Note: the PDK is modified. The flow below ran on IHP SG13G2 with a modified .lib file, in which the cells' delays, pin capacitances and power were randomly rescaled. The results are therefore not those of the original IHP SG13G2. The other PDK files (.lef, .gds, wire RC) are unchanged.

$ cat src/rtl/regfile_sb_pkg.sv
// Shared defaults and types for the Subarashii register file with scoreboard.
package regfile_sb_pkg;

  localparam int unsigned DEF_WIDTH = 16;
  localparam int unsigned DEF_DEPTH = 16;
  localparam int unsigned DEF_NREAD = 2;
  localparam int unsigned ZERO_REG  = 0;

  // Which source feeds a read lane this cycle.
  typedef enum logic [1:0] {
    SRC_MEM,
    SRC_BYPASS,
    SRC_ZERO
  } rd_src_e;

endpackage

$ cat src/rtl/regfile_rdport.sv
// One read lane: address mux, zero-register override and write-through bypass.
module regfile_rdport
  import regfile_sb_pkg::*;
#(
  parameter int unsigned WIDTH   = DEF_WIDTH,
  parameter int unsigned DEPTH   = DEF_DEPTH,
  parameter int unsigned ZERO_R0 = 1,
  parameter int unsigned BYPASS  = 1,
  localparam int unsigned AW     = $clog2(DEPTH)
) (
  input  logic [AW-1:0]                sel_i,
  input  logic [DEPTH-1:0][WIDTH-1:0]  mem_i,
  input  logic [DEPTH-1:0]             busy_i,
  input  logic                         wen_i,
  input  logic [AW-1:0]                wsel_i,
  input  logic [WIDTH-1:0]             wdata_i,
  output logic [WIDTH-1:0]             rdata_o,
  output logic                         rbusy_o
);

  rd_src_e src;

  // Zero-register override takes priority over the bypass compare.
  always_comb begin
    src = SRC_MEM;
    if (ZERO_R0 != 0 && sel_i == AW'(ZERO_REG)) begin
      src = SRC_ZERO;
    end else if (BYPASS != 0 && wen_i && wsel_i == sel_i) begin
      src = SRC_BYPASS;
    end
  end

  always_comb begin
    rdata_o = mem_i[sel_i];
    rbusy_o = busy_i[sel_i];
    case (src)
      SRC_ZERO: begin
        rdata_o = '0;
        rbusy_o = 1'b0;
      end
      SRC_BYPASS: begin
        rdata_o = wdata_i;
        rbusy_o = 1'b0;
      end
      default: ;
    endcase
  end

endmodule

$ cat src/rtl/regfile_sb.sv
// Multi-read-port register file with write-through bypass, optional
// hardwired r0 and a per-register busy scoreboard for hazard detection.
module regfile_sb
  import regfile_sb_pkg::*;
#(
  parameter int unsigned WIDTH   = DEF_WIDTH,
  parameter int unsigned DEPTH   = DEF_DEPTH,
  parameter int unsigned NREAD   = DEF_NREAD,
  parameter int unsigned ZERO_R0 = 1,
  parameter int unsigned BYPASS  = 1,
  localparam int unsigned AW     = $clog2(DEPTH)
) (
  input  logic                    clk,
  input  logic                    rst,
  input  logic                    wen,
  input  logic [AW-1:0]           selRd,
  input  logic [WIDTH-1:0]        rd,
  input  logic                    claimEn,
  input  logic [AW-1:0]           claimSel,
  input  logic [NREAD*AW-1:0]     selR,
  output logic [NREAD*WIDTH-1:0]  rdata,
  output logic [NREAD-1:0]        rbusy,
  output logic                    anyBusy
);

  logic [DEPTH-1:0][WIDTH-1:0] mem_q, mem_d;
  logic [DEPTH-1:0]            busy_q, busy_d;
  logic                        wr_ok, clm_ok, byp_wen;

  always_comb begin
    wr_ok  = wen     && !(ZERO_R0 != 0 && selRd    == AW'(ZERO_REG));
    clm_ok = claimEn && !(ZERO_R0 != 0 && claimSel == AW'(ZERO_REG));
    mem_d  = mem_q;
    busy_d = busy_q;
    if (wr_ok) begin
      mem_d[selRd]  = rd;
      busy_d[selRd] = 1'b0;
    end
    // Claim is applied after the write so a same-register claim wins.
    if (clm_ok) begin
      busy_d[claimSel] = 1'b1;
    end
  end

  always_ff @(posedge clk or posedge rst) begin
    if (rst) begin
      mem_q  <= '0;
      busy_q <= '0;
    end else begin
      mem_q  <= mem_d;
      busy_q <= busy_d;
    end
  end

  // Bypass is suppressed during reset so every lane reads zero while rst is high.
  assign byp_wen = wen && !rst;
  assign anyBusy = |busy_q;

  for (genvar g = 0; g < NREAD; g++) begin : g_rd
    regfile_rdport #(
      .WIDTH   (WIDTH),
      .DEPTH   (DEPTH),
      .ZERO_R0 (ZERO_R0),
      .BYPASS  (BYPASS)
    ) u_rdport (
      .sel_i   (selR[g*AW +: AW]),
      .mem_i   (mem_q),
      .busy_i  (busy_q),
      .wen_i   (byp_wen),
      .wsel_i  (selRd),
      .wdata_i (rd),
      .rdata_o (rdata[g*WIDTH +: WIDTH]),
      .rbusy_o (rbusy[g])
    );
  end

endmodule

$ cat config.mk
export PLATFORM = ihp-sg13g2
export DESIGN_NAME = regfile_sb
export DESIGN_NICKNAME = d
export VERILOG_FILES = /design/src/rtl/regfile_sb_pkg.sv /design/src/rtl/regfile_rdport.sv /design/src/rtl/regfile_sb.sv
export SDC_FILE = /design/constraint.sdc
export NUM_CORES = 1
export LEC_CHECK = 0
export ABC_AREA = 1
export BUFFER_PORTS_ARGS = -buffer_cell sg13g2_buf_2
export CORE_MARGIN = 20
export CORE_UTILIZATION = 47
export DETAILED_ROUTE_END_ITERATION = 12
export GPL_TIMING_DRIVEN = 0
export LIB_FILES = /design/modified/sg13g2_stdcell_typ_1p20V_25C.lib
export PLACE_DENSITY = 0.62
export SLEW_MARGIN = 10
export SYNTH_ARGS = -nofsm -noshare
export SYNTH_HDL_FRONTEND = slang
export SYNTH_SLANG_ARGS = --single-unit
$ cat constraint.sdc
create_clock -name clk -period 16.42 [get_ports clk]
set_input_delay 0.821 -clock clk [delete_from_list [all_inputs] [get_ports clk]]
set_output_delay 0.821 -clock clk [all_outputs]
set_load 0.03 [all_outputs]
$ cat ihp-sg13g2_excerpts/config.mk
# From ihp-sg13g2/config.mk (excerpt)
# A value set with ?= is a default, which the design's own settings replace.
export DONT_USE_CELLS += \
sg13g2_lgcp_1 \
sg13g2_sighold \
sg13g2_slgcp_1 \
sg13g2_dfrbp_2
export IO_PLACER_V ?= Metal2
export IO_PLACER_H ?= Metal3
export CORE_MARGIN ?= 17.5
export PLACE_DENSITY ?= 0.65
export MIN_ROUTING_LAYER    ?= Metal2
export MAX_ROUTING_LAYER    ?= Metal5
$ cat ihp-sg13g2_excerpts/tech.lef
# From ihp-sg13g2/lef/sg13g2_tech.lef (excerpt)
LAYER Metal2
  TYPE ROUTING ;
  DIRECTION VERTICAL ;
  PITCH 0.48 ;
  WIDTH 0.20 ;
END Metal2
LAYER Metal3
  TYPE ROUTING ;
  DIRECTION HORIZONTAL ;
  PITCH 0.42 ;
  WIDTH 0.20 ;
END Metal3
LAYER Metal4
  TYPE ROUTING ;
  DIRECTION VERTICAL ;
  PITCH 0.48 ;
  WIDTH 0.20 ;
END Metal4
LAYER Metal5
  TYPE ROUTING ;
  DIRECTION HORIZONTAL ;
  PITCH 0.42 ;
  WIDTH 0.20 ;
END Metal5
# From ihp-sg13g2/lef/sg13g2_stdcell.lef (excerpt)
SITE CoreSite
  CLASS CORE ;
  SIZE 0.48 BY 3.78 ;
END CoreSite
$ cat ihp-sg13g2_excerpts/setRC.tcl
# From ihp-sg13g2/setRC.tcl (excerpt)
# kohm/um and pF/um, for estimates until the routed wires are extracted.
set_layer_rc -layer Metal2 -resistance 2.53519E-03 -capacitance 1.69121E-04
set_layer_rc -layer Metal3 -resistance 1.54329E-03 -capacitance 1.82832E-04
set_layer_rc -layer Metal4 -resistance 6.31424E-04 -capacitance 1.66454E-04
set_layer_rc -layer Metal5 -resistance 6.84051E-04 -capacitance 8.57431E-05
set_wire_rc -signal -resistance 2.07259E-03 -capacitance 1.73072E-04
set_wire_rc -clock -resistance 2.48603E-03 -capacitance 1.44812E-04
$ cat ihp-sg13g2_excerpts/modified/cells.lib
/* modified .lib: these are not the original PDK's values */
/* Excerpt of the modified library that the flow read. It holds, for a selection of cell families,
   the type with the most total area after synthesis of the first run. It also covers part of the
   worst setup path after layout of the first run. Delay tables are given for some arcs of that
   path, cut to the rows and columns near its slews and loads. The other tables are samples, cut to
   their first index points. Other cells, attributes and tables are omitted. */
/* /design/modified/sg13g2_stdcell_typ_1p20V_25C.lib (modified) */
library (sg13g2_stdcell_typ_1p20V_25C) {
  delay_model : table_lookup;
  capacitive_load_unit (1,pf);
  leakage_power_unit : "1pW";
  time_unit : "1ns";
  voltage_unit : "1V";
  input_threshold_pct_fall : 50;
  input_threshold_pct_rise : 50;
  nom_voltage : 1.2;
  output_threshold_pct_fall : 50;
  output_threshold_pct_rise : 50;
  slew_lower_threshold_pct_fall : 20;
  slew_lower_threshold_pct_rise : 20;
  slew_upper_threshold_pct_fall : 80;
  slew_upper_threshold_pct_rise : 80;
  power_lut_template (POWER_7x7ds1) {
    variable_1 : input_transition_time;
    variable_2 : total_output_net_capacitance;
  }
  lu_table_template (TIMING_DELAY_7x7ds1) {
    variable_1 : input_net_transition;
    variable_2 : total_output_net_capacitance;
  }
  power_lut_template (passive_POWER_7x1ds1) {
    variable_1 : input_transition_time;
  }
  cell (sg13g2_a21oi_1) {
    area : 9.072;
    cell_leakage_power : 120.201;
    pin (Y) {
      direction : "output";
      function : "!((A1*A2)+B1)";
      timing () {
        related_pin : "A1";
        timing_sense : negative_unate;
        timing_type : combinational;
        cell_rise (TIMING_DELAY_7x7ds1) {
          index_1 ("0.0186, 0.0966, 0.174");
          index_2 ("0.001, 0.0234, 0.039");
          values ( \
            "0.0731799, 0.278777, 0.419228", \
            "0.113331, 0.329413, 0.470526", \
            "0.135309, 0.371985, 0.514894" \
          );
        }
      }
    }
    pin (A1) {
      direction : "input";
      capacitance : 0.00379754;
    }
    pin (A2) {
      direction : "input";
      capacitance : 0.00384236;
    }
    pin (B1) {
      direction : "input";
      capacitance : 0.00362665;
    }
  }
  cell (sg13g2_and2_1) {
    area : 9.072;
    cell_leakage_power : 133.482;
    pin (X) {
      direction : "output";
      function : "(A*B)";
      timing () {
        related_pin : "A";
        timing_sense : positive_unate;
        timing_type : combinational;
        cell_rise (TIMING_DELAY_7x7ds1) {
          index_1 ("0.0186, 0.0966, 0.174");
          index_2 ("0.001, 0.0234, 0.039");
          values ( \
            "0.0948054, 0.193167, 0.255663", \
            "0.140837, 0.24059, 0.302977", \
            "0.171044, 0.271979, 0.334689" \
          );
        }
      }
    }
    pin (A) {
      direction : "input";
      capacitance : 0.00335618;
    }
    pin (B) {
      direction : "input";
      capacitance : 0.00334768;
    }
  }
  cell (sg13g2_buf_16) {
    area : 45.36;
    pin (X) {
      direction : "output";
      function : "A";
      timing () {
        related_pin : "A";
        timing_sense : positive_unate;
        timing_type : combinational;
        cell_rise (TIMING_DELAY_7x7ds1) {
          index_1 ("0.0186, 0.0966");
          index_2 ("0.001, 0.3744");
          values ( \
            "0.064365, 0.149433", \
            "0.107651, 0.194092" \
          );
        }
      }
    }
    pin (A) {
      direction : "input";
      capacitance : 0.0167089;
    }
  }
  cell (sg13g2_buf_2) {
    area : 9.072;
    pin (X) {
      direction : "output";
      function : "A";
      timing () {
        related_pin : "A";
        timing_sense : positive_unate;
        timing_type : combinational;
        cell_rise (TIMING_DELAY_7x7ds1) {
          index_1 ("0.0186, 0.0966");
          index_2 ("0.001, 0.0468");
          values ( \
            "0.0644785, 0.145132", \
            "0.107535, 0.189431" \
          );
        }
      }
    }
    pin (A) {
      direction : "input";
      capacitance : 0.00256687;
    }
  }
  cell (sg13g2_buf_8) {
    area : 23.5872;
    cell_leakage_power : 852.009;
    pin (X) {
      direction : "output";
      function : "A";
    }
    pin (A) {
      direction : "input";
      capacitance : 0.00839446;
    }
  }
  cell (sg13g2_dfrbpq_1) {
    area : 48.9888;
    cell_leakage_power : 791.3;
    pin (Q) {
      direction : "output";
      function : "IQ";
      timing () {
        related_pin : "CLK";
        timing_sense : non_unate;
        timing_type : rising_edge;
        cell_rise (TIMING_DELAY_7x7ds1) {
          index_1 ("0.0186, 0.0966, 0.174");
          index_2 ("0.001, 0.0234");
          values ( \
            "0.156312, 0.221556", \
            "0.193883, 0.259702", \
            "0.219552, 0.28525" \
          );
        }
      }
    }
    pin (CLK) {
      direction : "input";
      capacitance : 0.00249271;
      internal_power () {
        rise_power (passive_POWER_7x1ds1) {
          index_1 ("0.0186, 0.0966");
          values ( \
            "0.00850604, 0.00820859" \
          );
        }
      }
    }
    pin (D) {
      direction : "input";
      capacitance : 0.00127766;
    }
    pin (RESET_B) {
      direction : "input";
      capacitance : 0.00457799;
    }
    ff (IQ,IQN) {
      clear : "RESET_B'";
      clocked_on : "CLK";
      next_state : "D";
    }
  }
  cell (sg13g2_inv_1) {
    area : 5.4432;
    cell_leakage_power : 83.1642;
    pin (Y) {
      direction : "output";
      function : "!(A)";
      timing () {
        related_pin : "A";
        timing_sense : negative_unate;
        timing_type : combinational;
        cell_rise (TIMING_DELAY_7x7ds1) {
          index_1 ("0.0966, 0.174");
          index_2 ("0.001, 0.0234, 0.039");
          values ( \
            "0.0685134, 0.219092, 0.296428", \
            "0.08507, 0.276972, 0.363328" \
          );
        }
      }
      internal_power () {
        related_pin : "A";
        rise_power (POWER_7x7ds1) {
          index_1 ("0.0186, 0.0966, 0.174");
          index_2 ("0.001, 0.0234");
          values ( \
            "0.00116914, 0.00150345", \
            "0.0011688, 0.00131735", \
            "0.00131008, 0.00127447" \
          );
        }
      }
    }
    pin (A) {
      direction : "input";
      capacitance : 0.0026954;
    }
  }
  cell (sg13g2_mux2_1) {
    area : 18.144;
    cell_leakage_power : 322.704;
    pin (X) {
      direction : "output";
      function : "(!S*A0)+(S*A1)";
      timing () {
        related_pin : "A0";
        timing_sense : positive_unate;
        timing_type : combinational;
        cell_rise (TIMING_DELAY_7x7ds1) {
          index_1 ("0.0186, 0.0966");
          index_2 ("0.001, 0.0234, 0.039");
          values ( \
            "0.101091, 0.191455, 0.248255", \
            "0.146533, 0.237323, 0.294246" \
          );
        }
      }
    }
    pin (A0) {
      direction : "input";
      capacitance : 0.00272494;
    }
    pin (A1) {
      direction : "input";
      capacitance : 0.00282692;
    }
    pin (S) {
      direction : "input";
      capacitance : 0.0049493;
    }
  }
  cell (sg13g2_nand2_1) {
    area : 7.2576;
    cell_leakage_power : 105.619;
    pin (Y) {
      direction : "output";
      function : "!(A*B)";
      timing () {
        related_pin : "B";
        timing_sense : negative_unate;
        timing_type : combinational;
        cell_rise (TIMING_DELAY_7x7ds1) {
          index_1 ("0.0186, 0.0966, 0.174, 0.3294");
          index_2 ("0.001, 0.0234");
          values ( \
            "0.0309805, 0.105577", \
            "0.0611168, 0.156163", \
            "0.0771473, 0.196677", \
            "0.0983407, 0.260151" \
          );
        }
      }
      internal_power () {
        related_pin : "B";
        rise_power (POWER_7x7ds1) {
          index_1 ("0.0186, 0.0966, 0.174");
          index_2 ("0.001, 0.0234, 0.039");
          values ( \
            "0.0012468, 0.0013411, 0.00132532", \
            "0.00114929, 0.00125409, 0.00125741", \
            "0.00122365, 0.00121467, 0.00123839" \
          );
        }
      }
    }
    pin (A) {
      direction : "input";
      capacitance : 0.00256848;
    }
    pin (B) {
      direction : "input";
      capacitance : 0.00265053;
    }
  }
  cell (sg13g2_nand2b_1) {
    area : 9.072;
    pin (Y) {
      direction : "output";
      function : "!(!A_N*B)";
      timing () {
        related_pin : "A_N";
        timing_sense : positive_unate;
        timing_type : combinational;
        cell_rise (TIMING_DELAY_7x7ds1) {
          index_1 ("0.0186, 0.0966");
          index_2 ("0.001, 0.0234");
          values ( \
            "0.0609452, 0.137549", \
            "0.0999661, 0.177237" \
          );
        }
      }
    }
    pin (A_N) {
      direction : "input";
      capacitance : 0.00199554;
    }
    pin (B) {
      direction : "input";
      capacitance : 0.00269258;
    }
  }
  cell (sg13g2_nand3_1) {
    area : 9.072;
    pin (Y) {
      direction : "output";
      function : "!(A*B*C)";
      timing () {
        related_pin : "B";
        timing_sense : negative_unate;
        timing_type : combinational;
        cell_fall (TIMING_DELAY_7x7ds1) {
          index_1 ("0.3294, 0.6408");
          index_2 ("0.001, 0.0234, 0.039");
          values ( \
            "0.139864, 0.360977, 0.480885", \
            "0.177323, 0.462956, 0.602088" \
          );
        }
      }
    }
    pin (A) {
      direction : "input";
      capacitance : 0.002563;
    }
    pin (B) {
      direction : "input";
      capacitance : 0.00267845;
    }
    pin (C) {
      direction : "input";
      capacitance : 0.00265146;
    }
  }
  cell (sg13g2_nor2_1) {
    area : 7.2576;
    cell_leakage_power : 114.434;
    pin (Y) {
      direction : "output";
      function : "!(A+B)";
    }
    pin (A) {
      direction : "input";
      capacitance : 0.00310149;
    }
    pin (B) {
      direction : "input";
      capacitance : 0.00297744;
    }
  }
  cell (sg13g2_nor2_2) {
    area : 10.8864;
    pin (Y) {
      direction : "output";
      function : "!(A+B)";
      timing () {
        related_pin : "B";
        timing_sense : negative_unate;
        timing_type : combinational;
        cell_rise (TIMING_DELAY_7x7ds1) {
          index_1 ("0.0966, 0.174, 0.3294");
          index_2 ("0.001, 0.0234, 0.039");
          values ( \
            "0.075314, 0.194533, 0.26269", \
            "0.0907332, 0.235955, 0.31014", \
            "0.112117, 0.299296, 0.389363" \
          );
        }
      }
    }
    pin (A) {
      direction : "input";
      capacitance : 0.00591939;
    }
    pin (B) {
      direction : "input";
      capacitance : 0.00571641;
    }
  }
  cell (sg13g2_o21ai_1) {
    area : 9.072;
    cell_leakage_power : 230.485;
    pin (Y) {
      direction : "output";
      function : "!((A1+A2)*B1)";
      timing () {
        related_pin : "A1";
        timing_sense : negative_unate;
        timing_type : combinational;
        cell_rise (TIMING_DELAY_7x7ds1) {
          index_1 ("0.0186, 0.0966");
          index_2 ("0.001, 0.0234, 0.039");
          values ( \
            "0.116973, 0.391347, 0.579222", \
            "0.16686, 0.448056, 0.636426" \
          );
        }
      }
    }
    pin (A1) {
      direction : "input";
      capacitance : 0.00448416;
    }
    pin (A2) {
      direction : "input";
      capacitance : 0.004443;
    }
    pin (B1) {
      direction : "input";
      capacitance : 0.00426881;
    }
  }
  cell (sg13g2_xnor2_1) {
    area : 14.5152;
    cell_leakage_power : 334.999;
    pin (Y) {
      direction : "output";
      function : "!(A^B)";
      timing () {
        related_pin : "A";
        timing_sense : non_unate;
        timing_type : combinational;
        cell_rise (TIMING_DELAY_7x7ds1) {
          index_1 ("0.0186, 0.0966");
          index_2 ("0.001, 0.0234, 0.039");
          values ( \
            "0.0592917, 0.203192, 0.301218", \
            "0.0893122, 0.238255, 0.336678" \
          );
        }
      }
    }
    pin (A) {
      direction : "input";
      capacitance : 0.0069148;
    }
    pin (B) {
      direction : "input";
      capacitance : 0.00625862;
    }
  }
}
(results with the modified .lib)
Yosys cells after proc, flatten, opt, wreduce, memory -nomap -nowiden
Index checks and enable logic that the tools add are counted.
{"block": "classes", "n_mux": 25, "bitwise_logic": 3, "order_cmp": 6, "n_eq_ne": 6, "n_reduce_logical": 17}
{"op": "256-bit bitwise mux", "n": 1}
{"op": "16-bit binary-select mux with 4-bit select", "n": 2}
{"op": "16-bit 2-to-1 mux", "n": 5}
{"op": "16-bit demux with 4-bit select", "n": 1}
{"op": "16-bit case mux with 2 select lines", "n": 2}
{"op": "4-bit by 5-bit less-than comparator with 1-bit output, second input constant", "n": 4}
{"op": "16-bit AND", "n": 1}
{"op": "4-bit logical NOT", "n": 4}
{"op": "16-bit inverter", "n": 1}
{"op": "16-bit bitwise OR", "n": 1}
{"op": "16-bit OR reduction", "n": 1}
{"op": "1-bit binary-select mux with 4-bit select", "n": 2}
{"op": "1-bit demux with 4-bit select", "n": 2}
{"op": "4-bit == test", "n": 2}
{"op": "4-bit by 1-bit greater-or-equal comparator with 1-bit output, second input constant", "n": 2}
{"op": "1-bit 2-to-1 mux", "n": 8}
{"op": "1-bit logical AND", "n": 7}
{"op": "2-bit by 1-bit == test with 1-bit output, second input constant", "n": 2}
{"op": "2-bit == test, second input constant", "n": 2}
{"op": "2-bit 2-to-1 mux", "n": 2}
{"op": "2-bit OR reduction", "n": 2}
{"op": "1-bit logical NOT", "n": 3}
{"block": "word_totals", "output_inout_bits": 35, "wordCells": 74, "register_bits": 272, "inputBits": 36}

Longest topological paths before layout
Gate-level depths: netlist of the first run.
{"block": "depth", "ltp_word": 9, "depth_mapped": 14}

Cells and area by module
From an unflattened synthesis of the first run, not the netlist that was laid out.
{"block": "hier_totals", "cells_unflattened": 2832, "hier_area_um2": 34306.7}
{"mod": "regfile_sb", "area_each_um2": 21348.2, "n_inst": 1, "seq_area_each_um2": 12492.1, "cells_per_inst": 1196}
{"mod": "regfile_rdport", "area_each_um2": 6479.2, "n_inst": 2, "seq_area_each_um2": 0.0, "cells_per_inst": 818}

Least setup slack after synthesis of the first run
OpenSTA, ideal clock, no wires.
{"block": "synth_path", "kind": "input-to-output", "startpoint": "in selR[1]", "endpoint": "out rbusy[0]", "slack_ns": 13.747, "path_stages": 12, "t_arrival_ns": 1.852, "path_cell_list": "buf_8 -> nor2_2 -> buf_8 -> nand2_2 -> nand3_1 -> nor2_2 -> buf_8 -> nor2b_2 -> buf_8 -> nand2_1 -> inv_1 -> buf_1"}
{"block": "synth_between", "elab_chain_len": 7, "word_cells_on_any_way": 11, "classes_between": "3 x eq/ne; 5 x mux; 3 x reduce/logical"}
{"item": "start: declaration", "line_no": "regfile_sb.sv:20", "rtl": "input logic [NREAD*AW-1:0] selR,"}
{"item": "4-bit == test", "line_no": "regfile_rdport.sv:28", "rtl": "end else if (BYPASS != 0 && wen_i && wsel_i == sel_i) begin"}
{"item": "1-bit logical AND", "line_no": "regfile_rdport.sv:28"}
{"item": "1-bit 2-to-1 mux", "line_no": "regfile_rdport.sv:28"}
{"item": "2-bit 2-to-1 mux", "line_no": "regfile_rdport.sv:26", "rtl": "if (ZERO_R0 != 0 && sel_i == AW'(ZERO_REG)) begin"}
{"item": "2-bit == test or 2-bit by 1-bit == test with 1-bit output (tied branches)", "line_no": "regfile_rdport.sv:36", "rtl": "case (src)"}
{"item": "2-bit OR reduction (no line)"}
{"item": "1-bit 2-to-1 mux *", "line_no": "regfile_rdport.sv:36"}
{"item": "end: declaration", "line_no": "regfile_sb.sv:22", "rtl": "output logic [NREAD-1:0] rbusy,"}
Mark *: on every way between the ends. The rest lies on a longest branch, timed or not. The select of a mux whose other input is x is not followed.

Final worst setup path of the first run
{"block": "layout_path", "startpoint": "in selR[5]", "endpoint": "out rbusy[1]"}
The elaborated chain is that of the path after synthesis.

The excerpt's cells in the synthesized netlist of the first run
{"lib_cell": "dfrbpq_1", "n": 255, "area_um2": 12492.1}
{"lib_cell": "nand2_1", "n": 1115, "area_um2": 8092.2}
{"lib_cell": "nand3_1", "n": 216, "area_um2": 1959.6}
{"lib_cell": "inv_1", "n": 277, "area_um2": 1507.8}
{"lib_cell": "buf_8", "n": 63, "area_um2": 1486.0}
{"lib_cell": "a21oi_1", "n": 136, "area_um2": 1233.8}
{"lib_cell": "nor2_1", "n": 135, "area_um2": 979.8}
{"lib_cell": "o21ai_1", "n": 105, "area_um2": 952.6}
{"lib_cell": "buf_2", "n": 41, "area_um2": 372.0}
{"lib_cell": "buf_16", "n": 5, "area_um2": 226.8}
{"lib_cell": "nor2_2", "n": 19, "area_um2": 206.8}
{"lib_cell": "xnor2_1", "n": 7, "area_um2": 101.6}
{"lib_cell": "nand2b_1", "n": 9, "area_um2": 81.6}
{"lib_cell": "and2_1", "n": 8, "area_um2": 72.6}
{"lib_cell": "mux2_1", "n": 1, "area_um2": 18.1}
{"lib_cell": "other types (15)", "n": 187, "area_um2": 2144.6}
{"lib_cell": "all cells", "n": 2579, "area_um2": 31928.0}

Cell delays on the worst setup path of the routed design of the first run
Loads are pin plus wire capacitance. Wire resistance can move a delay away from a plain table lookup.
{"block": "layout_launch", "kind": "input-to-output", "input_arrival_ns": 0.8210}
{"lib_cell": "buf_8", "arc": "A -> X", "edges": "fall -> fall", "input_wire_delay_ns": 0.0001, "input_transition_ns": 0.0002, "output_load_pF": 0.0180, "arc_delay_ns": 0.0692, "t_out_ns": 0.8903}
{"lib_cell": "buf_1", "arc": "A -> X", "edges": "fall -> fall", "input_wire_delay_ns": 0.0002, "input_transition_ns": 0.0247, "output_load_pF": 0.0832, "arc_delay_ns": 0.2788, "t_out_ns": 1.1693}
{"lib_cell": "nor2_2", "arc": "B -> Y", "edges": "fall -> rise", "input_wire_delay_ns": 0.0008, "input_transition_ns": 0.2990, "output_load_pF": 0.0090, "arc_delay_ns": 0.1719, "t_out_ns": 1.3420}
{"lib_cell": "buf_8", "arc": "A -> X", "edges": "rise -> rise", "input_wire_delay_ns": 0.0000, "input_transition_ns": 0.1462, "output_load_pF": 0.0873, "arc_delay_ns": 0.1634, "t_out_ns": 1.5054}
{"lib_cell": "buf_16", "arc": "A -> X", "edges": "rise -> rise", "input_wire_delay_ns": 0.0062, "input_transition_ns": 0.0688, "output_load_pF": 0.0292, "arc_delay_ns": 0.0986, "t_out_ns": 1.6102}
{"lib_cell": "buf_1", "arc": "A -> X", "edges": "rise -> rise", "input_wire_delay_ns": 0.0006, "input_transition_ns": 0.0269, "output_load_pF": 0.0629, "arc_delay_ns": 0.2626, "t_out_ns": 1.8734}
{"lib_cell": "buf_8", "arc": "A -> X", "edges": "rise -> rise", "input_wire_delay_ns": 0.0003, "input_transition_ns": 0.2993, "output_load_pF": 0.0203, "arc_delay_ns": 0.1784, "t_out_ns": 2.0521}
{"lib_cell": "buf_1", "arc": "A -> X", "edges": "rise -> rise", "input_wire_delay_ns": 0.0004, "input_transition_ns": 0.0421, "output_load_pF": 0.0730, "arc_delay_ns": 0.3020, "t_out_ns": 2.3545}
{"lib_cell": "nand3_1", "arc": "B -> Y", "edges": "rise -> fall", "input_wire_delay_ns": 0.0038, "input_transition_ns": 0.3460, "output_load_pF": 0.0029, "arc_delay_ns": 0.1609, "t_out_ns": 2.5191}
{"lib_cell": "nand2_1", "arc": "B -> Y", "edges": "fall -> rise", "input_wire_delay_ns": 0.0000, "input_transition_ns": 0.1072, "output_load_pF": 0.0090, "arc_delay_ns": 0.0982, "t_out_ns": 2.6174}
{"lib_cell": "nand2b_1", "arc": "A_N -> Y", "edges": "rise -> rise", "input_wire_delay_ns": 0.0001, "input_transition_ns": 0.0734, "output_load_pF": 0.0098, "arc_delay_ns": 0.1186, "t_out_ns": 2.7361}
{"lib_cell": "nand2_1", "arc": "A -> Y", "edges": "rise -> fall", "input_wire_delay_ns": 0.0002, "input_transition_ns": 0.0708, "output_load_pF": 0.0047, "arc_delay_ns": 0.0736, "t_out_ns": 2.8099}
{"lib_cell": "nand2b_1", "arc": "B -> Y", "edges": "fall -> rise", "input_wire_delay_ns": 0.0000, "input_transition_ns": 0.0666, "output_load_pF": 0.0038, "arc_delay_ns": 0.0605, "t_out_ns": 2.8704}
{"lib_cell": "nand2_1", "arc": "A -> Y", "edges": "rise -> fall", "input_wire_delay_ns": 0.0000, "input_transition_ns": 0.0455, "output_load_pF": 0.0170, "arc_delay_ns": 0.1283, "t_out_ns": 2.9987}
{"lib_cell": "inv_1", "arc": "A -> Y", "edges": "fall -> rise", "input_wire_delay_ns": 0.0005, "input_transition_ns": 0.1269, "output_load_pF": 0.0034, "arc_delay_ns": 0.0930, "t_out_ns": 3.0923}
{"lib_cell": "buf_1", "arc": "A -> X", "edges": "rise -> rise", "input_wire_delay_ns": 0.0000, "input_transition_ns": 0.0721, "output_load_pF": 0.0034, "arc_delay_ns": 0.0917, "t_out_ns": 3.1840}
{"lib_cell": "buf_2", "arc": "A -> X", "edges": "rise -> rise", "input_wire_delay_ns": 0.0000, "input_transition_ns": 0.0299, "output_load_pF": 0.0328, "arc_delay_ns": 0.1265, "t_out_ns": 3.3105}
{"block": "layout_capture", "t_arrival_ns": 3.3110, "required_ns": 15.5990, "slack_ns": 12.2880}

(results with the modified .lib)
==> summary by stage, run 1 <==
Routing
The number of design rule violations left after detail routing is 0. The wire length per cell is 35.4 µm. The routed layout has 18200 vias. Dividing the detail-routed via count by the number of cells gives 6.35. The total wirelength of the detailed-routed design is 101 mm. The count of nets left with antenna violations once routing finished came out at 0. The number of DRC markers after the initial detailed-route iteration is 1487. The first detailed-routing pass took 5 iterations.

Worst setup path
The longest individual stage delay on the worst path is 0.30 ns. On the critical path the largest part of the delay comes from buffers and inverters. The most frequent cell on the critical path is buf_1. Traced cell by cell, the critical path runs through buf_8 > buf_1 > nor2_2 > buf_8 > buf_16 > buf_1 > buf_8 > buf_1 > nand3_1 > nand2_1 > nand2b_1 > nand2_1 > nand2b_1 > nand2_1 > inv_1 > buf_1 > buf_2. The worst setup path is captured at an output port. The data arrival time of the critical path is 3.31 ns. The type of the setup path with the least slack is in -> out.

The required time of the critical path is 15.60 ns. The startpoint of the most critical setup path is selR[5]. In this run the critical register-to-register path is launched from busy_q[3]. STA classifies the critical path startpoint as a primary input. The library cell contributing the largest single delay on the critical path is buf_1. The number of buffers and inverters on the critical path is 10. The top fanout value on the critical path is 8.

Power and ir drop
Sequential cells burn 47.8% of the power. Across the VDD grid, the largest voltage drop is 3.94 mV. The analysis attributes to net switching a power of 459 µW. The total power draw is 1670 µW. For this design the static power due to leakage is 2.43 µW. Internal power comes to 1210 µW. The switching power as a share of total power is 27.5%. Per report_power, the combinational group accounts for 19.8% of the total. For this design the ratio of total power to cell area is 47.1 nW/µm². The clock network fraction of total power is 32.4%.

Floorplanning
The die outline area is 90400 µm². During I/O placement, the number of pins put on the boundary was 71. The floorplan has 68 rows. The inserted tap cell count is 0. The height of the die is 301 µm.

The initial utilization of the core area, before any placement, comes to 47.7%. The floorplan step set the die width to 301 µm. The floorplan core area is 66900 µm².

Final layout
The area growth from synthesis to layout is 11.0%. The area used by sequential logic in the layout is 12500 µm². With fillers left out, the area of the finished cells amounts to 35400 µm².

The multi-input combinational cells in the finished layout cover a total of 14600 µm². The final layout contains 2899 nets. The repair_antennas step left the layout with diodes totalling 0.

In the layout the commonest cells are nand2_1, inv_1, dfrbpq_1. Counting the fill cells in the layout gives 4009. The share of post-route cells with drive strength above 1 is 11.7%.

The leading cell type in the layout, fill and taps excluded is nand2_1.

Clock tree
The later pin in the worst-skew pair is clocked with a latency of 0.36 ns. CTS saw 255 sinks. Buffers inserted to repair hold after CTS numbered 0. The number of H-tree levels is 3.

The CTS tree is built. In this run the post-CTS setup repair buffer count came out at 0. Gates resized during post-CTS repair numbered 0. Clock-pin slew was measured on the worst setup and hold paths at 0.03 ns. The number of buffers between clock root and the deepest sink is 3.

The CTS buffer count is 41. In this run the clock root is driven by a buf_8.

Global route
The wire length of the first global-routing pass is 143 mm. The routing usage on Metal4 is 1.90%. The via count of the first global-routing pass is 17600. Metal2 is the most crowded layer. The initial antenna violation count is 0. In the global route stage, Metal2 resource usage came out at 31.4%. The fraction of Metal3 tracks used by global routing is 25.6%. Entering global routing, the biggest net connects 9 pins. Summed over all layers, the global routing overflow is 0. Global routing used 14.6% of the available tracks.

STA
The final critical path takes up 25.2% of the cycle. Setup repair after global routing left no endpoint under its margin. The max-fanout violation count is 0.

The number of max-slew violations in the final report is 0. The number of endpoints failing setup at the final stage is 0. The worst-margin pin slew is 0.742 ns.

The headroom to the max-slew limit is 70.4%. The time the worst path needs with I/O delays and setup is 4.13 ns. The clock skew after layout is 0 ns. The final-layout setup total negative slack is 0 ns. The achievable clock frequency is 242 MHz. The hold violation count in the final report is 0.

Logic synthesis
The part of the Yosys area used for sequential elements is 39.1%. The mean post-synth cell area is 12.4 µm². The count of yosys warnings during synthesis is 1.

In the synthesized netlist, the number of instances is 2579. The synthesized design contains 255 register bits. The cell area after technology mapping is 31900 µm². Synthesis produced a netlist with a net count of 2615.

The leading register cell type out of synthesis is dfrbpq_1. After synthesis, the netlist uses 30 different library cells.

Job
The max-cap check violation count is 0.

Status
The flow ran to the end, and the final reports show no timing, DRC or antenna violations.

Placement
The HPWL reported at the end of detailed placement is 83.3 mm. The global placer's final weighted congestion is 0.507. Buffers placed on the I/O ports in this run total 43. Summing all placed instances gives a cell area of 33800 µm².

Min path
The worst hold path begins at busy_q[8]. The tightest min-delay check is of the reg -> reg type.
final timing paths:
kind / to / depth (start not counted) / slack (ns)
max: rbusy[1] / 17 / 12.29
min: busy_q[8] / 2 / 0.33
max reg2reg: busy_q[3] / 2 / 15.73
min reg2reg: busy_q[8] / 2 / 0.33
max in group asynchronous: mem_q[129] / 7 / 14.17
min in group asynchronous: mem_q[47] / 4 / 1.18
cells by family after synthesis:
family / share of synthesized area, %
flip-flops: 39.1
AND/OR/NAND/NOR: 38.0
multiplexers: 0.0568
buffers and inverters: 15.3
XOR/XNOR: 0.364
AO/OA/AOI/OAI: 7.25
metrics by stage:
step,hold slack [ns],std cells,setup WS [ns],util [%]
final,0.328,2862,12.29,53.0
after global routing,0.359,2862,12.06,53.0
after CTS,0.328,2862,12.32,53.0
after detailed placement,0.320,2820,12.32,50.5
after global placement,0.311,2622,5.53,48.3
after floorplan,0.287,2579,8.74,-
cell usage after synthesis, drive strengths merged (5+ instances only):
cell    instances  share of area [%]
a21o           10               0.40
a21oi         136                3.9
and2            8               0.23
buf           209                 10
dfrbpq        255                 39
inv           289                5.1
nand2        1157                 27
nand2b          9               0.26
nand3         216                6.1
nor2          154                3.7
nor2b           6               0.22
nor3            7               0.31
nor4            5               0.17
o21ai         105                3.0
xnor2           7               0.32
final cells by class:
type	count	area share, %
Sequential cell	255	35.3
Multi-Input combinational cell	1826	41.1
Timing Repair Buffer	241	5.16
Inverter	289	4.62
Buffer	209	9.12
Clock buffer	42	4.72
worst min-delay path: cells and delay by family, from the launching register on:
family / cells / cell delay, ns
DFF: 1 / 0.18
and+or+nand+nor: 2 / 0.11
metal layers:
metal | vias to the layer above | wire length [µm] | share of wire [%]
Metal5 | - | 441 | 0.44
Metal4 | 42 | 9740 | 9.6
Metal3 | 992 | 49400 | 49
Metal2 | 8523 | 41600 | 41
Metal1 | 8629 | - | -
state kept, by name (all words and copies together), names as in the netlist:
name and cells:
mem_q 240, busy_q 15
power by group through the flow:
stage	combinational, µW	clock [µW]	sequential (µW)
final	330	540	797
after global routing	364	558	805
after CTS	322	536	796
after detailed placement	320	0	801
after global placement	297	0	824
after floorplan	201	0	803
Power figures use the tool's default switching activity.
==> run 2: changes to the inputs <==
Settings changed: PLACE_DENSITY 0.62 to 0.64.
Clock period 16.42 ns to 3.8 ns, I/O delays scaled along.
(results with the modified .lib)
==> summary by stage, run 2 (same netlist as run 1, synthesis figures left out) <==
Clock tree
The clock transition at the register clock pins on the worst setup and hold paths after CTS is 0.03 ns. The total number of clock tree sinks is 255. The number of H-tree levels is 3.

The number of buffers between clock root and the deepest sink is 3. The number of hold buffers added after CTS was 0. Buffers inserted during clock tree synthesis total 41. The buffer cell driving the clock tree root is buf_8. The clock latency on the worst-skew pair is 0.35 ns. Post-CTS repair changed the size of 0 cells. The CTS tree is built.

Post-CTS timing repair inserted 0 buffers for setup.

Worst setup path
The worst register-to-register path has a setup slack of 3.10 ns. On the worst path, the slowest cell contributes a delay of 0.29 ns. The worst setup path is launched from a primary input. The number of cell instances on the worst register-to-register path is 2.

The critical path goes through buf_8 > buf_1 > nor2_2 > buf_8 > buf_16 > buf_1 > buf_8 > buf_1 > nand3_1 > nand2_1 > nand2b_1 > nand2_1 > nand2b_1 > nand2_1 > inv_1 > buf_1 > buf_2. The data arrival time of the critical path is 2.69 ns. The most frequent cell on the critical path is buf_1. The startpoint identified for the worst register-to-register timing path is busy_q[3]. Along the worst path, the maximum fanout reaches 8. The worst register-to-register path ends at busy_q[3].

STA classifies the critical path endpoint as an output port. The type of the setup path with the least slack is in -> out. The required time of the critical path is 3.61 ns. The slowest stage of the critical path is the buf_1 cell.

Final layout
Summing all flip-flop and latch instances after layout gives 12500 µm². Counting the fill cells in the layout gives 3985. In the final layout, the registers with the most flip-flops are mem_q x240, busy_q x15. The area growth from synthesis to layout is 10.9%. In the final layout, the share of cells above drive strength 1 is 11.7%. The number of antenna cells inserted is 0.

In the layout the commonest cells are nand2_1, inv_1, dfrbpq_1. The number of nets in the final layout is 2898. The library cell used most frequently in the layout, excluding fill and tap cells, is nand2_1. The register with the most flip-flops in the layout has 240 of them. The area taken by multi-input logic gates is 14600 µm².

The register containing the most flip-flops in the final layout is mem_q.

Floorplanning
The number of core rows is 68. In this run the standard cell core region covers 66900 µm². The boundary pin count is 71. From left edge to right edge, the die measures 301 µm. The die outline area is 90400 µm². The initial utilization of the core area, before any placement, comes to 47.7%. The flow inserted 0 tap cells. The height of the die is 301 µm.

Routing
The total wirelength of the detailed-routed design is 99.3 mm. The number of nets still failing antenna checks after routing is 0. Dividing the detail-routed via count by the number of cells gives 6.38. The number of detailed-routing iterations run before antenna repair is 7. The total vias in the final route is 18200. The detailed router finished its first iteration with 1606 violations.

After detailed routing, the average wire length per cell comes to 34.7 µm. In the routed design, unresolved DRC markers number 0.

Power and ir drop
Overall power consumption after layout is estimated at 7190 µW. Of the total power, the share spent switching nets is 27.5%. Of the total power, combinational logic draws 19.8%. In this run the power density over the cells is 203 nW/µm². The leakage dissipation is 2.43 µW. The clock network fraction of total power is 32.3%. The worst-case IR drop observed on VDD is 19.9 mV. The analysis attributes to net switching a power of 1970 µW. The portion of total power attributed to sequential cells is 47.9%. The internal power contribution is 5210 µW.

STA
Setup repair after global routing left no endpoint under its margin. The max-fanout violation count is 0. Summed over all failing endpoints, the final setup total negative slack is 0 ns. Timing would allow up to 348 MHz. The worst-margin pin slew is 0.640 ns. The number of max-slew violations in the final report was 0. Measured against its own limit, the worst slew margin works out to 74.5%.

Setup violations remaining at the end of the flow were counted as 0. The worst path in the final design needs a cycle of 2.88 ns, including I/O delays and setup. Clock skew on the completed layout was measured at 0 ns. The final critical path takes up 75.7% of the cycle. The hold violation count in the final report was 0.

Min path
In this run the most critical hold path is launched from claimEn. In this run the worst hold path is classified as in -> reg. The number of cells traversed by the worst hold path is 3. The worst min-delay path endpoint is busy_q[4].

Status
The run finished with clean final reports.

Global route
In the global route stage, overall resource usage came out at 14.2%. Entering global routing, the biggest net connects 9 pins. The initial antenna violation count was 0.

The leftover overflow at the end of global routing is 0. The via count of the first global-routing pass was 17300. The first global-routing pass estimated 140 mm of wire.

Placement
The HPWL reported at the end of detailed placement is 82.0 mm. The total of buffers placed on input and output ports is 43. The congestion estimate from routability-driven global placement came to 0.529.

Job
The max-cap check violation count is 0.
## run 2: per-stage QoR
| step | utilization, % | instance area [µm²] | cells | hold slack (ns) | setup slack [ns] |
|---|---|---|---|---|---|
| after floorplan | - | 31900 | 2579 | 0.287 | 0.0481 |
| after global placement | 48.3 | 32300 | 2622 | 0.311 | -1.66 |
| after detailed placement | 50.5 | 33700 | 2819 | 0.331 | 0.992 |
| after CTS | 53.0 | 35400 | 2861 | 0.0491 | 0.990 |
| after global routing | 53.0 | 35400 | 2861 | 0.0445 | 0.798 |
| final | 53.0 | 35400 | 2861 | 0.0695 | 0.922 |
## run 2: layout make-up
class                           instances  share of cell area [%]
Sequential cell                       255                    35.3
Inverter                              289                    4.63
Multi-Input combinational cell       1826                    41.1
Buffer                                209                    9.12
Clock buffer                           42                    4.72
Timing Repair Buffer                  240                    5.14
## run 2: worst max path at each step
stage / startpoint / end / cells after the start
after floorplan: rst / busy_q[10] / 1
after global placement: rst / mem_q[213] / 2
final: selR[5] / rbusy[1] / 17
after detailed placement: selR[5] / rbusy[1] / 17
after global routing: selR[5] / rbusy[1] / 17
after CTS: selR[5] / rbusy[1] / 17
## run 2: worst max-delay path: cells and delay by family
kind                   cells  cell delay, ns
AND/OR/NAND/NOR            7            0.83
buffers and inverters     10            1.64
## run 2: layer usage
layer	wire (µm)	share of wire, %	vias to the layer above	track usage (%)
Metal5	475	0.48	-	0.0953
Metal4	9120	9.2	37	1.09
Metal3	47600	48	1074	24.6
Metal2	42100	42	8507	31.8
Metal1	-	-	8629	-
## run 2: power groups by stage
stage	Sequential, µW	Clock (µW)	Combinational, µW
after floorplan	3430	0	869
after global placement	3500	0	1270
after detailed placement	3460	0	1370
after CTS	3440	2300	1380
after global routing	3480	2410	1560
final	3440	2320	1420
==> run 3: changes to the inputs <==
Clock period 3.8 ns to 2.5 ns, I/O delays scaled along.
(results with the modified .lib)
==> summary by stage, run 3 (same netlist as run 1, synthesis figures left out) <==
Status
The flow ran to the end, and the final reports show no timing, DRC or antenna violations.

Floorplanning
The floorplan step defined a core boundary enclosing 66900 µm². The initial cell density of the core is 47.7%. The die is 301 µm tall. 71 I/O pins were placed. The overall die width is 301 µm. The initialized floorplan defines 68 standard-cell rows. The die outline area is 90400 µm².

The flow inserted 0 tap cells.

STA
The final critical path takes up 93.7% of the cycle. The headroom to the max-slew limit is 75.3%. The hold violation count in the final report is 0.

The clock skew after layout is 0 ns. Setup violations remaining at the end of the flow were counted as 0. The number of max-slew violations in the final report is 0. For the pin with the worst max-slew slack, the measured transition is 0.619 ns. The worst path needs 2.34 ns of the cycle, external delays included. Setup repair after global routing left no endpoint under its margin.

Static timing analysis puts the maximum clock frequency at 427 MHz. The max-fanout violation count is 0.

Worst setup path
The reg-to-reg setup timing slack is 1.80 ns. In this run the critical register-to-register path is launched from busy_q[3]. The worst setup path is of the in -> out kind. In this design, the stage delay of the slowest critical-path cell is 0.19 ns. The terminus of the critical flop-to-flop path is busy_q[3]. Along the worst path, the maximum fanout reaches 8. By instance count, the cell type seen most on the critical path is buf_2. The end of the critical path is rbusy[1]. The most critical setup path has its startpoint at selR[5]. Traced cell by cell, the critical path runs through buf_8 > buf_2 > nor2_2 > buf_8 > buf_16 > buf_2 > buf_8 > buf_2 > nand3_1 > nand2_1 > nand2b_1 > nand2_1 > nand2b_1 > nand2_1 > inv_1 > buf_1 > buf_2. STA classifies the critical path endpoint as an output port. At the worst endpoint, the arrival time is 2.22 ns. The library cell contributing the largest single delay on the critical path is buf_2. The number of cell instances on the worst register-to-register path is 2. The worst setup path is launched from a primary input. STA puts the critical path data required time at 2.38 ns.

Final layout
The library cells used most frequently in the layout, excluding fill and tap cells, are nand2_1, inv_1, dfrbpq_1. The flip-flop count of the largest register after layout is 240. After routing the design area is 35500 µm². The number of antenna cells inserted is 0.

The final instance count without filler cells is 2863. The leading cell type in the layout, fill and taps excluded is nand2_1. The number of filler instances in the final layout is 4017.

Relative to the synthesized area, the layout overhead comes to 11.1%. In the final layout, the share of cells above drive strength 1 is 12.0%. The register containing the most flip-flops in the final layout is mem_q. The area taken by multi-input logic gates is 14600 µm².

In the final layout, the registers with the most flip-flops are mem_q x240, busy_q x15. The area used by sequential logic in the layout is 12500 µm². The number of nets in the final layout is 2900.

Global route
The wire length of the first global-routing pass is 140 mm. The initial antenna violation count came to 0. The via count of the first global-routing pass is 17700. The largest net degree at the start of global routing is 9. The leftover overflow at the end of global routing is 0. Across every metal layer, demand over resource in global routing totals 14.2%.

Routing
The number of detailed-routing iterations run before antenna repair is 5. After the first detailed-routing iteration, the DRC count stood at 1357. The total vias in the final route is 18300. Dividing the detail-routed wire length by the instance count gives 34.8 µm.

The via density per instance is 6.39. The number of nets still failing antenna checks after routing is 0. The number of design rule violations left after detail routing is 0.

The total wirelength of the detailed-routed design is 99.5 mm.

Placement
The total cell area at the placement stage is 33800 µm². Buffers placed on the I/O ports in this run total 43. After detailed placement, the design holds a cell count of 2820. The global placer's final weighted congestion is 0.517.

The HPWL after detailed placement is 82.2 mm.

Clock tree
The CTS tree is built. After clock tree synthesis, the clock-pin slew on the worst setup and hold paths is 0.03 ns. The number of H-tree levels is 3. The buffer cell driving the clock tree root is buf_8.

The number of buffers between clock root and the deepest sink is 3. For the worst-skew pair, the clock arrives at the later sink with an insertion delay of 0.35 ns. The number of setup buffers added after CTS is 0.

The clock net in this run drives a total of 255 sinks. TritonCTS created 41 clock buffers.

Power and ir drop
The worst-case IR drop observed on VDD is 17.3 mV. The power density relative to cell area is 308 nW/µm². The leakage dissipation is 2.43 µW.

Job
The max-cap check violation count is 0.

Min path
The min-delay analysis places its worst path in the category in -> reg.
## run 3: cell count changes in the layout (fill, tap and decap cells not counted)
cell | before | now
inv_2 | 7 | 6
buf_1 | 239 | 231
dlygate4sd3_1 | 0 | 1
inv_4 | 3 | 4
buf_2 | 85 | 94
## run 3: cell type report
class | instances | area share (%)
buffer | 209 | 9.11
timing repair buffer | 242 | 5.24
sequential | 255 | 35.2
multi-input combinational | 1826 | 41.1
clock buffer | 42 | 4.72
inverter | 289 | 4.63
## run 3: metal layers
metal / vias to the layer above / wire length [µm] / track usage, %
Metal5: - / 713 / 0.153
Metal2: 8505 / 42000 / 31.8
Metal1: 8653 / - / -
Metal4: 46 / 9800 / 1.51
Metal3: 1094 / 47000 / 24.3
## run 3: through the flow
stage	setup TNS, ns	setup slack, ns	hold slack, ns	utilization [%]	total power [µW]
after floorplan	0	0.454	0.250	-	6500
after global placement	-124.82	-0.572	0.307	48.3	7210
after detailed placement	-0.515	-0.206	0.329	50.5	7360
after CTS	0	0.0587	0.0600	53.0	10800
after global routing	0	0.0376	0.0648	53.0	11300
final	0	0.157	0.0900	53.0	10900
## run 3: timing repair
item                                    CTS  global route
resized for setup                         4             5
endpoints found under the setup margin    9             7
endpoints found under the hold margin     2             0
hold buffers                              1             0
## run 3: worst max-delay path, delay by kind of cell
family,cells,cell delay (ns)
and+or+nand+nor,7,0.78
buffers and inverters,10,1.31
## run 3: worst min path at each step
stage | startpoint | endpoint | cells after the start
floorplan | claimEn | busy_q[4] | 2
global placement | busy_q[8] | busy_q[8] | 2
detailed placement | busy_q[8] | busy_q[8] | 2
CTS | rd[5] | mem_q[197] | 3
global route | rd[5] | mem_q[197] | 3
finish | rd[6] | mem_q[198] | 3
## run 3: report_power, final
| part | internal [µW] | switching, µW |
|---|---|---|
| Sequential | 4970 | 263 |
| Combinational | 632 | 1520 |
| Clock | 2320 | 1200 |
